<file path="config.mk">
export PLATFORM = asap7
export DESIGN_NAME = instr_fetch
export DESIGN_NICKNAME = d
export VERILOG_FILES = /design/src/rtl/mips_pkg.sv /design/src/rtl/fetch_skid_buf.sv /design/src/rtl/instr_fetch.sv
export SDC_FILE = /design/constraint.sdc
export NUM_CORES = 1
export LEC_CHECK = 0
export BUFFER_PORTS_ARGS = -buffer_cell BUFx2_ASAP7_75t_R
export CORE_UTILIZATION = 55
export CORNER = BC
export CTS_CLUSTER_SIZE = 12
export DETAILED_ROUTE_END_ITERATION = 7
export GPL_ROUTABILITY_DRIVEN = 0
export PLACE_DENSITY = 0.85
export SETUP_SLACK_MARGIN = 15.0
export SYNTH_ARGS = -nofsm -noshare
export SYNTH_HDL_FRONTEND = slang
export SYNTH_SLANG_ARGS = --single-unit
</file>
<file path="constraint.sdc">
# times in ps, capacitances in fF
create_clock -name clk -period 700 [get_ports clk]
set_clock_uncertainty 5 [all_clocks]
set_input_delay 140 -clock clk [delete_from_list [all_inputs] [get_ports clk]]
set_output_delay 140 -clock clk [all_outputs]
set_load 1 [all_outputs]
</file>
<file path="src/rtl/mips_pkg.sv">
// Shared fetch-stage types and constants.
// Holds the fetch FSM encoding, the instruction width and the PC increment.
package mips_pkg;
    localparam int          INSTR_W   = 32;
    localparam logic [31:0] NOP_INSTR = 32'h0000_0000;
    localparam int          PC_STEP   = 4;

    typedef enum logic [1:0] {
        IDLE,
        REQ,
        WAIT,
        HOLD
    } fetch_state_t;
endpackage

</file>
<file path="src/rtl/fetch_skid_buf.sv">
// One-entry skid buffer that parks a fetched word while decode stalls.
// Priority is clear, then load, then pop. The output is registered, so the buffer adds one cycle.
module fetch_skid_buf
    import mips_pkg::*;
#(
    parameter int AW = 32
) (
    input  logic               clk,
    input  logic               reset,
    input  logic               load,
    input  logic               pop,
    input  logic               clear,
    input  logic [INSTR_W-1:0] load_instr,
    input  logic [AW-1:0]      load_pc,
    input  logic               load_misaligned,
    output logic               valid,
    output logic [INSTR_W-1:0] instr,
    output logic [AW-1:0]      pc,
    output logic               misaligned
);

    always_ff @(posedge clk or negedge reset) begin
        if (!reset) begin
            valid      <= 1'b0;
            instr      <= NOP_INSTR;
            pc         <= '0;
            misaligned <= 1'b0;
        end else if (clear) begin
            valid <= 1'b0;
        end else if (load) begin
            valid      <= 1'b1;
            instr      <= load_instr;
            pc         <= load_pc;
            misaligned <= load_misaligned;
        end else if (pop) begin
            valid <= 1'b0;
        end
    end

endmodule

</file>
<file path="src/rtl/instr_fetch.sv">
// Fetch stage: one outstanding imem request, PC advance on grant, and an IF/ID register backed by a skid entry.
// A flush kills the IF/ID contents and any in-flight response.
module instr_fetch
    import mips_pkg::*;
#(
    parameter int            AW       = 32,
    parameter logic [AW-1:0] RESET_PC = '0
) (
    input  logic               clk,
    input  logic               reset,
    input  logic [AW-1:0]      pc_in,
    output logic               pc_en,
    output logic               imem_req,
    output logic [AW-1:0]      imem_addr,
    input  logic               imem_gnt,
    input  logic               imem_rvalid,
    input  logic [INSTR_W-1:0] imem_rdata,
    input  logic               flush,
    input  logic               id_ready,
    output logic               if_valid,
    output logic [INSTR_W-1:0] if_instr,
    output logic [AW-1:0]      if_pc,
    output logic [AW-1:0]      if_pc_plus4,
    output logic               if_misaligned
);

    fetch_state_t       state;
    logic               drop;
    logic [AW-1:0]      req_pc;
    logic               req_mis;

    logic               rsp_take, rsp_direct, skid_load, skid_pop;
    logic               skid_valid, skid_mis;
    logic [INSTR_W-1:0] skid_instr;
    logic [AW-1:0]      skid_pc;
    logic               ld_en, ld_mis;
    logic [INSTR_W-1:0] ld_instr;
    logic [AW-1:0]      ld_pc;

    assign imem_req  = (state == REQ) && !flush;
    assign pc_en     = imem_req && imem_gnt;
    assign imem_addr = (state == REQ) ? {pc_in[AW-1:2], 2'b00} : '0;

    // A response is kept only if no flush is pending against it or arriving with it.
    assign rsp_take   = (state == WAIT) && imem_rvalid && !flush && !drop;
    assign rsp_direct = rsp_take && (!if_valid || id_ready);
    assign skid_load  = rsp_take && !rsp_direct;
    assign skid_pop   = (state == HOLD) && !flush && id_ready && skid_valid;

    always_comb begin
        ld_en    = rsp_direct || skid_pop;
        ld_instr = imem_rdata;
        ld_pc    = req_pc;
        ld_mis   = req_mis;
        if (skid_pop) begin
            ld_instr = skid_instr;
            ld_pc    = skid_pc;
            ld_mis   = skid_mis;
        end
    end

    fetch_skid_buf #(.AW(AW)) u_skid (
        .clk             (clk),
        .reset           (reset),
        .load            (skid_load),
        .pop             (skid_pop),
        .clear           (flush),
        .load_instr      (imem_rdata),
        .load_pc         (req_pc),
        .load_misaligned (req_mis),
        .valid           (skid_valid),
        .instr           (skid_instr),
        .pc              (skid_pc),
        .misaligned      (skid_mis)
    );

    always_ff @(posedge clk or negedge reset) begin
        if (!reset) begin
            state   <= IDLE;
            drop    <= 1'b0;
            req_pc  <= '0;
            req_mis <= 1'b0;
        end else begin
            case (state)
                IDLE: state <= REQ;
                REQ: begin
                    if (pc_en) begin
                        req_pc  <= pc_in;
                        req_mis <= |pc_in[1:0];
                        state   <= WAIT;
                    end
                end
                WAIT: begin
                    if (imem_rvalid) begin
                        drop  <= 1'b0;
                        state <= skid_load ? HOLD : REQ;
                    end else if (flush) begin
                        drop <= 1'b1;
                    end
                end
                HOLD: begin
                    if (flush || skid_pop) state <= REQ;
                end
                default: state <= IDLE;
            endcase
        end
    end

    always_ff @(posedge clk or negedge reset) begin
        if (!reset) begin
            if_valid      <= 1'b0;
            if_instr      <= NOP_INSTR;
            if_pc         <= RESET_PC;
            if_pc_plus4   <= RESET_PC + AW'(PC_STEP);
            if_misaligned <= 1'b0;
        end else if (ld_en) begin
            if_valid      <= 1'b1;
            if_instr      <= ld_instr;
            if_pc         <= ld_pc;
            if_pc_plus4   <= ld_pc + AW'(PC_STEP);
            if_misaligned <= ld_mis;
        end else if (flush || (if_valid && id_ready)) begin
            if_valid <= 1'b0;
        end
    end

endmodule

</file>
======== After elaboration in Yosys (flattened, before gate mapping) ========
Index checks and enable logic that the tools add are counted.
storage, ports and cells
  output and inout port bits .............. 132
  flip-flop bits (word level) ............. 200
  word-level logic and storage cells ...... 65
  bits of input ports ..................... 70
operators by class
  reduce and logical (&&, ||, !) cells .... 28
  bitwise gates (word level) .............. 1
  add/subtract/negate cells ............... 1
  equal/unequal tests ..................... 6
  muxes and demuxes ....................... 16
operator list
  operator                                                                 number
  32-bit two-way mux                                                       3
  32-bit by 3-bit adder with 32-bit output, second input constant          1
  1-bit logical AND                                                        11
  1-bit two-way mux                                                        8
  2-bit two-way mux                                                        4
  2-bit one-hot mux with 4 select lines                                    1
  2-bit AND reduction                                                      3
  2-bit equality test, second input constant                               2
  1-bit zero test                                                          4
  1-bit logical OR                                                         4
  2-bit inequality test, second input constant                             2
  2-bit nonzero test                                                       2
  3-bit AND reduction                                                      1
  3-bit nonzero test                                                       1
  2-bit by 1-bit equality test with 1-bit output, second input constant    1
  2-bit zero test                                                          1
  2-bit by 1-bit inequality test with 1-bit output, second input constant  1
  2-bit OR reduction                                                       1
  1-bit inverter                                                           1

======== Logic depth before layout (Yosys ltp) ========
Gate-level depths: netlist of run 1.
  depth after elaboration ................. 10
  mapped depth ............................ 9
  mapped depth without buffers ............ 6

======== Cells and area by module ========
From an unflattened synthesis of run 1, not the netlist that was laid out.
unflattened totals
  cells, all modules ...................... 1,176
  area total of the unflattened synthesis .. 157.756 µm²
by module, submodules not included
  module          sequential area each (µm²)  cells each  area an instance (µm²)  instances
  instr_fetch     50.039                      888         113.418                 1
  fetch_skid_buf  25.019                      288         44.338                  1

======== Least setup slack after synthesis of run 1 ========
Ideal clock, no wire load.
  kind .................................... input to output
  from .................................... input port flush
  to ...................................... output port pc_en
  stages .................................. 5
  data required time ...................... 555.0 ps
  setup slack ............................. 303.7 ps
  buffers on the path ..................... 2
  data arrival time ....................... 251.3 ps
  cell sequence ........................... INVx1 AND3x1 AND2x2 BUFx2 BUFx2
between the ends
  cells in the longest elaborated chain, start to end .. 3
RTL lines
  item                RTL line           text
  start: declaration  instr_fetch.sv:18  input logic flush,
  1-bit zero test     instr_fetch.sv:40  assign imem_req = (state == REQ) && !flush;
  1-bit logical AND   instr_fetch.sv:40
  net imem_req        instr_fetch.sv:13  output logic imem_req,
  1-bit logical AND   instr_fetch.sv:41  assign pc_en = imem_req && imem_gnt;
  end: declaration    instr_fetch.sv:12  output logic pc_en,
The timed path passes the listed nets, and every way through them passes these cells.

======== Worst setup path after layout of run 1 ========
  from .................................... register state[1]
  to ...................................... register if_pc[27]
between the ends
  cells in the longest elaborated chain, start to end .. 6
  elaborated cells on any way between the ends .. 11
  classes of those cells .................. eq/ne (2); mux (1); reduce/logical (8)
RTL lines
  item                            RTL line            text
  start: declaration              instr_fetch.sv:27   fetch_state_t state;
  start signal: assignment        instr_fetch.sv:96   state <= skid_load ? HOLD : REQ;
  2-bit equality test             instr_fetch.sv:45   assign rsp_take = (state == WAIT) && imem_rvalid && !flush && !drop;
  1-bit logical AND (3 in a row)  instr_fetch.sv:45
  1-bit logical AND               instr_fetch.sv:46   assign rsp_direct = rsp_take && (!if_valid || id_ready);
  1-bit logical OR                instr_fetch.sv:51   ld_en = rsp_direct || skid_pop;
  end signal: assignment          instr_fetch.sv:119  if_pc <= ld_pc;
  end: declaration                instr_fetch.sv:22   output logic [AW-1:0] if_pc,
Several ways; a longest one is shown, not always the timed one.
A chain may end at the register's enable or synchronous reset.

==> results of run 1 <==
final timing paths:
| check | startpoint | to |
|---|---|---|
| min in group asynchronous | reset | if_pc_plus4[20] |
| max in group asynchronous | reset | if_pc_plus4[2] |
| worst min register to register | if_pc[31] | if_pc[31] |
| worst max-delay path | state[1] | if_pc[27] |
| worst min-delay path | if_pc[31] | if_pc[31] |
| worst max register to register | state[1] | if_pc[27] |
worst register-to-register path, delay by kind of cell, from the launching register on:
family | cells | stage delay [ps]
compound gates | 2 | 93
buf+inv | 2 | 94
flops | 1 | 113
simple gates | 3 | 158
cell type report:
cell class              count  area, um^2  area share (%)
clock inverters            14        3.69            2.03
flip-flops and latches    198        75.1            41.4
inverters                 107        4.68            2.58
multi-input cells         659        66.5            36.7
repair buffers            210        15.6            8.58
clock buffers              18        3.60            1.99
well taps                 122        3.56            1.96
tie cells                 200        8.75            4.82
state kept, by name, indices dropped and copies added, names as in the netlist:
name,count
if_misaligned,1
u_skid.instr,32
u_skid.misaligned,1
state,2
u_skid.valid,1
u_skid.pc,32
if_pc,32
if_valid,1
drop,1
req_mis,1
if_instr,32
req_pc,32
if_pc_plus4,30
placed cells by master, fill, tap and decap left out, drive strengths merged:
| master | instances |
|---|---|
| OA211 | 40 |
| AND4 | 9 |
| AOI21 | 85 |
| BUF | 228 |
| NOR2 | 77 |
| INV | 111 |
| AO22 | 5 |
| AO221 | 3 |
| CKINVDC | 10 |
| AO21 | 119 |
| AO31 | 6 |
| TIEHI | 198 |
| TIELO | 2 |
| AOI22 | 3 |
| OAI22 | 3 |
| AND3 | 37 |
| AOI211 | 1 |
| XNOR2 | 8 |
| NOR3 | 1 |
| AO32 | 1 |
| DFFASRHQN | 198 |
| OR3 | 25 |
| OR4 | 18 |
| OAI21 | 25 |
| XOR2 | 6 |
| OA21 | 26 |
| AND2 | 84 |
| NAND3 | 2 |
| OA22 | 1 |
| NAND2 | 57 |
| AND5 | 3 |
| OR5 | 6 |
| OR2 | 8 |
metrics by stage:
stage | instance area [um^2] | power [mW] | setup slack [ps] | util [%]
final | 181 | 1.68 | 232 | 66.4
after global routing | 181 | 1.73 | 222 | 66.4
after CTS | 181 | 1.68 | 236 | 66.4
after detailed placement | 174 | 1.33 | 222 | 63.8
after global placement | 174 | 1.32 | 227 | 63.8
after floorplan | 161 | 1.13 | 304 | -
metal layers:
| metal | global-route usage [%] | up-vias | part of all wire [%] |
|---|---|---|---|
| M2 | 28.5 | 5917 | 38 |
| M4 | 3.87 | 131 | 14 |
| M3 | 20.0 | 887 | 45 |
| M6 | 0 | 0 | 0 |
| M5 | 3.11 | 0 | 3.7 |
| M1 | - | 3980 | - |
| M7 | 0 | - | 0 |
logic make-up after synthesis:
logic type	synth area share, %
other	0.0575
AO/OA/AOI/OAI	22.6
XOR/XNOR	1.51
buffers and inverters	6.95
flip-flops	49.4
AND/OR/NAND/NOR	19.5
power by group:
part	switching (mW)	leakage, nW	internal (mW)	total, mW
Combinational	0.277	65.7	0.332	0.609
Sequential	0.128	23.8	0.588	0.716
Clock	0.185	4.87	0.164	0.350
==> flow_metrics.env, run 1 <==
export IMPL_status="finished with violations"
export IMPL_violations="max-slew violations"
export IMPL_coreArea_um2=273
export IMPL_setup_tns_ps=0
export IMPL_overflow=0
export IMPL_m3WireLength_mm=1.43
export IMPL_drt_total_wl_mm=3.16
export IMPL_cts_resized=0
export IMPL_yosysTopAreaCellShare_pct=49.4
export IMPL_fin_nets=1463
export IMPL_synth_async_reset_ratio_pct=100
export IMPL_period_minus_slack_ps=468
export IMPL_crit_chain="OR4x1 -> BUFx3 -> OR2x2 -> OA21x2 -> BUFx3 -> AND2x2 -> AO21x1"
export IMPL_areaGrowthSynthToFinish_pct=19.3
export IMPL_cp_required_ps=754
export IMPL_cts_setup_buffers=0
export IMPL_grt_pass1_wl_mm=5.00
export IMPL_hold_depth=1
export IMPL_critPathTopFamily="simple AND/OR/NAND/NOR gates"
export IMPL_maxSlewHeadroom_pct=-19.7
export IMPL_drcViolationCount=0
export IMPL_ys_types=40
export IMPL_cts_max_path_buffers=2
export IMPL_worst_r2r_cell_count=7
export IMPL_max_freq_mhz=2140
export IMPL_track_usage_pct=11.1
export IMPL_endpoint_kind="flop"
export IMPL_crit_path_frequent_cell="BUFx3"
export IMPL_hpwlAfterDp_mm=2.26
export IMPL_critPathKind="flop to flop"
export IMPL_clkSinkCount=198
export IMPL_grt_max_degree=107
export IMPL_cts_hold_buf=0
export IMPL_synth_commonest_cells="DFFASRHQNx1, AO21x1, INVx1"
export IMPL_ir_worst_vdd_uv=5190
export IMPL_drt_initial_drc_count=371
export IMPL_holdCritPathClass="flop to flop"
export IMPL_r2r_setup_slack_ps=232
export IMPL_syn_inst=1043
export IMPL_clkTransAtPathRegs_ps=16
export IMPL_wl_m2_mm=1.19
export IMPL_start_util_pct=55.7
export IMPL_syn_area_um2=152
export IMPL_slowest_stage="DFFASRHQNx1"
export IMPL_finalSetupViolCount=0
export IMPL_viasPerCell=7.14
export IMPL_grt_pass1_vias=9850
export IMPL_finalMaxSlewViolations=48
export IMPL_p_leak_nw=94.4
export IMPL_ant_nets=0
export IMPL_critical_path_max_stage_delay_ps=113
export IMPL_yosysTopAreaCell="DFFASRHQNx1"
export IMPL_io_buffers=199
export IMPL_avgSynthCellArea_um2=0.146
export IMPL_die_area_um2=347
export IMPL_route_m4_wl_um=430
export IMPL_critical_path_cell_count=7
export IMPL_post_synth_top_count_cell="DFFASRHQNx1"
export IMPL_synth_warnings=1
export IMPL_rsz0062_at_grt="false"
export IMPL_fin_crit_sh_pct=66.8
export IMPL_dr_pass1_iters=4
export IMPL_whs_ps=33.9
export IMPL_crit_buf_inv=2
export IMPL_io_pins=202
export IMPL_critPathMaxFanout=49
export IMPL_place_inst=1496
export IMPL_startpoint_type="flop"
export IMPL_yosysSeqAreaShare_pct=49.4
export IMPL_ys_flop_type="DFFASRHQNx1"
export IMPL_vias=10915
export IMPL_final_hold_viol_count=0
export IMPL_powerDensity_nw_per_um2=9230
export IMPL_fillers=1451
export IMPL_cts_inserted_buffers=17
export IMPL_antennaDiodeCount=0
export IMPL_crit_arrival_ps=522
export IMPL_cts_tree="done"
export IMPL_die_h_um=18.6
export IMPL_ys_ff_latch=198
export IMPL_htree_num_levels=4
export IMPL_tightest_slew_ps=383
export IMPL_fp_row_count=61
export IMPL_clk_latency_ps=66
export IMPL_cts_root_buffer="BUFx4"
export IMPL_drive_gt1_share_pct=30.2
export IMPL_synthTopCellsByArea="DFFASRHQNx1, AO21x1, AOI21x1, AND2x2, NOR2x1"
export IMPL_final_instance_count_excl_fill=1528
export IMPL_detail_route_wl_per_cell_um=2.07
export IMPL_cap_viol_max_count=0
export IMPL_dieWidth_um=18.6
Note: power is estimated with default switching activity, not from simulation.
==> run 2, diff against run 1 <==
Settings changed: CORE_UTILIZATION 55 to 52.
Clock period 700 ps to 390 ps, I/O delays scaled along.
==> run 2 against run 1 <==
The flow now finishes without violations. Worst hold slack worse by 18 ps. Worst setup slack worse by 180 ps. Sequential power rose by 76%. Clock power grew 76%. First-iteration DRC count fell by 13%. Count of clock-buffer cells in the layout is the same. Sequential share of layout area down 0.27 points. Final area up 0.66%. Flip-flop and latch count did not move. Global-route usage shrank 0.22 points.
==> flow_metrics.env, run 2 (synthesis results as in run 1) <==
export IMPL_drt_total_wl_mm=3.26
export IMPL_track_usage_pct=10.9
export IMPL_critPathMaxFanout=36
export IMPL_dr_pass1_iters=5
export IMPL_final_hold_viol_count=0
export IMPL_antennaDiodeCount=0
export IMPL_powerDensity_nw_per_um2=16400
export IMPL_clk_latency_ps=66
export IMPL_ant_nets=0
export IMPL_setup_tns_ps=0
export IMPL_final_instance_count_excl_fill=1547
export IMPL_grt_pass1_vias=10098
export IMPL_status="finished clean"
export IMPL_io_pins=202
export IMPL_crit_arrival_ps=257
export IMPL_cts_hold_buf=0
export IMPL_detail_route_wl_per_cell_um=2.11
export IMPL_critPathKind="flop to primary output"
export IMPL_fp_row_count=63
export IMPL_finalSetupViolCount=0
export IMPL_overflow=0
export IMPL_die_area_um2=365
export IMPL_cts_tree="done"
export IMPL_io_buffers=199
export IMPL_fin_crit_sh_pct=87.3
export IMPL_grt_pass1_wl_mm=5.16
export IMPL_final_common_cell="BUFx2"
export IMPL_endpoint_kind="primary output"
export IMPL_critical_path_max_stage_delay_ps=49
export IMPL_die_h_um=19.1
export IMPL_cts_setup_buffers=0
export IMPL_period_minus_slack_ps=340
export IMPL_p_leak_nw=96.5
export IMPL_hpwlAfterDp_mm=2.40
export IMPL_crit_chain="BUFx3 -> AND3x1 -> AND2x2 -> BUFx2"
export IMPL_cp_required_ps=307
export IMPL_startpoint_type="flop"
export IMPL_coreArea_um2=290
export IMPL_htree_num_levels=4
export IMPL_layout_common_cells="BUFx2, DFFASRHQNx1, TIEHIx1"
export IMPL_cap_viol_max_count=0
export IMPL_ir_worst_vdd_uv=6290
export IMPL_design_area_um2=183
export IMPL_slowest_stage="AND2x2"
export IMPL_holdCritPathClass="primary input to flop"
export IMPL_fin_nets=1478
export IMPL_finalMaxSlewViolations=0
export IMPL_clkTransAtPathRegs_ps=18
export IMPL_drt_initial_drc_count=324
export IMPL_vias=10947
export IMPL_start_util_pct=52.4
export IMPL_fin_ws_ps=49.6
export IMPL_whs_ps=15.6
export IMPL_grt_max_degree=78
export IMPL_areaGrowthSynthToFinish_pct=20.1
export IMPL_cts_root_buffer="BUFx4"
export IMPL_dpl_cell_area_um2=176
export IMPL_cts_inserted_buffers=17
export IMPL_drcViolationCount=0
export IMPL_viasPerCell=7.08
export IMPL_fillers=1467
export IMPL_cts_resized=0
export IMPL_place_inst=1515
export IMPL_clkSinkCount=198
export IMPL_drive_gt1_share_pct=30.9
export IMPL_tightest_slew_ps=222
export IMPL_max_freq_mhz=2940
export IMPL_dieWidth_um=19.1
export IMPL_utilization_pct=62.9
export IMPL_finalPower_mw=2.99
export IMPL_maxSlewHeadroom_pct=30.7
export IMPL_rsz0062_at_grt="false"
export IMPL_place_ws_ps=57.0
export IMPL_cts_max_path_buffers=2
run 2: changes by cell type in the layout (fill, tap and decap cells not counted), moves of 2 or more:
cell and delta:
BUFx3 +10, INVx5 +4, CKINVDCx5p33 -2, BUFx6f +5
run 2: worst paths after layout:
check / from / endpoint / cells after the start / slack [ps]
hold reg to reg: if_pc_plus4[4] / if_pc_plus4[4] / 1 / 34
hold / removal: imem_rvalid / drop / 2 / 16
max in group asynchronous: reset / if_instr[25] / 2 / 267
min in group asynchronous: reset / if_pc[8] / 1 / 18
setup reg to reg: u_skid.valid / if_instr[1] / 5 / 79
setup / recovery: state[1] / pc_en / 4 / 50
run 2: report_power, final:
group / switching [mW] / internal, mW
logic: 0.522 / 0.594
registers: 0.210 / 1.05
clock network: 0.334 / 0.282
total: 1.07 / 1.93
run 2: metal layers:
metal,GRT usage (%),wire [um],vias to the layer above
M2,26.9,1230,6017
M1,-,-,4010
M3,20.4,1520,790
M5,2.70,101,0
M6,0,0,0
M4,3.77,405,130
M7,0,0,-
run 2: critical path, delay by kind of cell (launching register included):
kind                   cells  cell delay, ps
AND/OR/NAND/NOR            2              79
flip-flops                 1              44
buffers and inverters      2              60
run 2: final cells by class:
cell class / count / area [um^2] / area share [%]
tie: 200 / 8.75 / 4.79
tap: 126 / 3.67 / 2.01
inverter: 107 / 4.68 / 2.56
clock inverter: 14 / 3.32 / 1.82
multi-input combinational: 659 / 66.5 / 36.4
sequential: 198 / 75.1 / 41.1
timing repair buffer: 225 / 17.2 / 9.40
clock buffer: 18 / 3.44 / 1.88
==> run 3, diff against run 2 <==
Settings changed: CORE_UTILIZATION 52 to 40, PLACE_DENSITY 0.85 to 0.7.
==> run 3 against run 2 <==
First-iteration DRC count fell by 14%. Largest power group unchanged. Register-to-register slack got worse by 3 ps. Count of clock-buffer cells in the layout did not move. Cell count grew 1.2%. Global-route usage shrank 1.9 points. Utilization fell by 14 points. Routed wire length rose by 5.5%. Die area up 27%.
==> flow_metrics.env, run 3 (synthesis results as in run 1) <==
export IMPL_status="finished clean"
export IMPL_holdCritPathClass="primary input to async pin"
export IMPL_areaGrowthSynthToFinish_pct=20.0
export IMPL_critical_path_max_stage_delay_ps=52
export IMPL_fin_crit_sh_pct=87.8
export IMPL_worst_r2r_cell_count=7
export IMPL_rsz0062_at_grt="false"
export IMPL_powerDensity_nw_per_um2=16400
export IMPL_grt_pass1_wl_mm=5.30
export IMPL_clkSinkCount=198
export IMPL_cts_tree="done"
export IMPL_drt_total_wl_mm=3.44
export IMPL_antennaDiodeCount=0
export IMPL_clkTransAtPathRegs_ps=17
export IMPL_cp_endpoint="pc_en"
export IMPL_grt_pass1_vias=9742
export IMPL_grtUsagem4_pct=3.06
export IMPL_cap_viol_max_count=0
export IMPL_fin_nets=1481
export IMPL_viasPerCell=6.91
export IMPL_htree_num_levels=4
export IMPL_seqCellArea_um2=75.1
export IMPL_start_util_pct=40.8
export IMPL_cts_setup_buffers=0
export IMPL_layout_common_cells="DFFASRHQNx1, TIEHIx1, BUFx2"
export IMPL_worstReg2RegEnd="if_pc_plus4[29]"
export IMPL_gr_usage_m3_pct=15.3
export IMPL_place_inst=1534
export IMPL_final_instance_count_excl_fill=1565
export IMPL_die_h_um=21.5
export IMPL_startpoint_type="flop"
export IMPL_dpl_cell_area_um2=177
export IMPL_drive_gt1_share_pct=31.0
export IMPL_final_hold_viol_count=0
export IMPL_crit_buf_inv=3
export IMPL_cts_root_buffer="BUFx4"
export IMPL_cts_max_path_buffers=2
export IMPL_drcViolationCount=0
export IMPL_finalSetupViolCount=0
export IMPL_p_leak_nw=96.7
export IMPL_ir_worst_vdd_uv=4610
export IMPL_critPathTopFamily="buffers and inverters"
export IMPL_cts_resized=0
export IMPL_fp_row_count=71
export IMPL_whs_ps=13.7
export IMPL_coreArea_um2=373
export IMPL_hpwlAfterDp_mm=2.57
export IMPL_die_area_um2=462
export IMPL_use_m2_pct=24.0
export IMPL_fin_ws_ps=47.6
export IMPL_vias=10812
export IMPL_overflow=0
export IMPL_utilization_pct=49.0
export IMPL_clk_latency_ps=66
export IMPL_dieWidth_um=21.5
export IMPL_io_pins=202
export IMPL_dr_pass1_iters=4
export IMPL_max_freq_mhz=2920
export IMPL_endpoint_kind="primary output"
export IMPL_period_minus_slack_ps=342
export IMPL_fillers=1924
export IMPL_critical_path_cell_count=5
export IMPL_crit_arrival_ps=259
export IMPL_critPathLaunch="state[0]"
export IMPL_track_usage_pct=8.99
export IMPL_setup_tns_ps=0
export IMPL_ant_nets=0
export IMPL_finalPower_mw=2.98
export IMPL_place_ws_ps=41.6
export IMPL_cts_hold_buf=0
export IMPL_finalMaxSlewViolations=0
export IMPL_multi_input_area_um2=66.5
export IMPL_drt_initial_drc_count=278
export IMPL_busiest_layer="M2"
export IMPL_crit_chain="INVx1 -> BUFx3 -> AND3x1 -> AND2x2 -> BUFx2"
export IMPL_slowest_stage="DFFASRHQNx1"
export IMPL_grt_max_degree=88
export IMPL_io_buffers=199
export IMPL_critPathKind="flop to primary output"
export IMPL_critPathMaxFanout=33
export IMPL_tightest_slew_ps=251
export IMPL_cts_inserted_buffers=17
export IMPL_r2r_setup_slack_ps=76
export IMPL_maxSlewHeadroom_pct=21.6
export IMPL_cp_required_ps=307
export IMPL_reg2reg_from="state[0]"
export IMPL_design_area_um2=182
export IMPL_detail_route_wl_per_cell_um=2.20
-- run 3: cell count changes in the layout (fill, tap and decap cells not counted) --
cell          delta
CKINVDCx6p67     -2
CKINVDCx8        -2
BUFx12           +1
INVx3            +1
BUFx3            +2
BUFx6f           +1
INVx4            +2
BUFx2            -1
-- run 3: worst min-delay path by stage --
stage | start | to | slack, ps | cells after the start
floorplan | if_pc_plus4[4] | if_pc_plus4[4] | 32 | 1
global placement | if_pc_plus4[4] | if_pc_plus4[4] | 33 | 1
detailed placement | if_pc_plus4[4] | if_pc_plus4[4] | 34 | 1
CTS | imem_rvalid | drop | 15 | 2
global route | imem_rvalid | drop | 13 | 2
finish | reset | u_skid.instr[6] | 14 | 1
-- run 3: area by class of cell --
type                       instances  share of cell area [%]
sequential                       198                    41.1
multi-input combinational        659                    36.5
timing repair buffer             228                    9.58
tie                              200                    4.80
inverter                         107                    2.57
tap                              142                    2.27
clock buffer                      18                    1.97
clock inverter                    13                    1.22
-- run 3: per-layer routing --
layer	wire (um)	share of wire, %
M2	1500	44
M3	1480	43
M4	344	10
M5	106	3.1
M6	0	0
M7	0	0
-- run 3: worst reg2reg max path: cells and delay by family (launching register included) --
| family | cells | stage delay [ps] |
|---|---|---|
| flops | 1 | 51 |
| compound gates | 2 | 32 |
| simple gates | 4 | 177 |
| buf+inv | 1 | 32 |
-- run 3: where the power goes --
group          internal [mW]  switching (mW)
clock                  0.287           0.315
combinational          0.595           0.522
sequential              1.05           0.212
total                   1.94            1.05
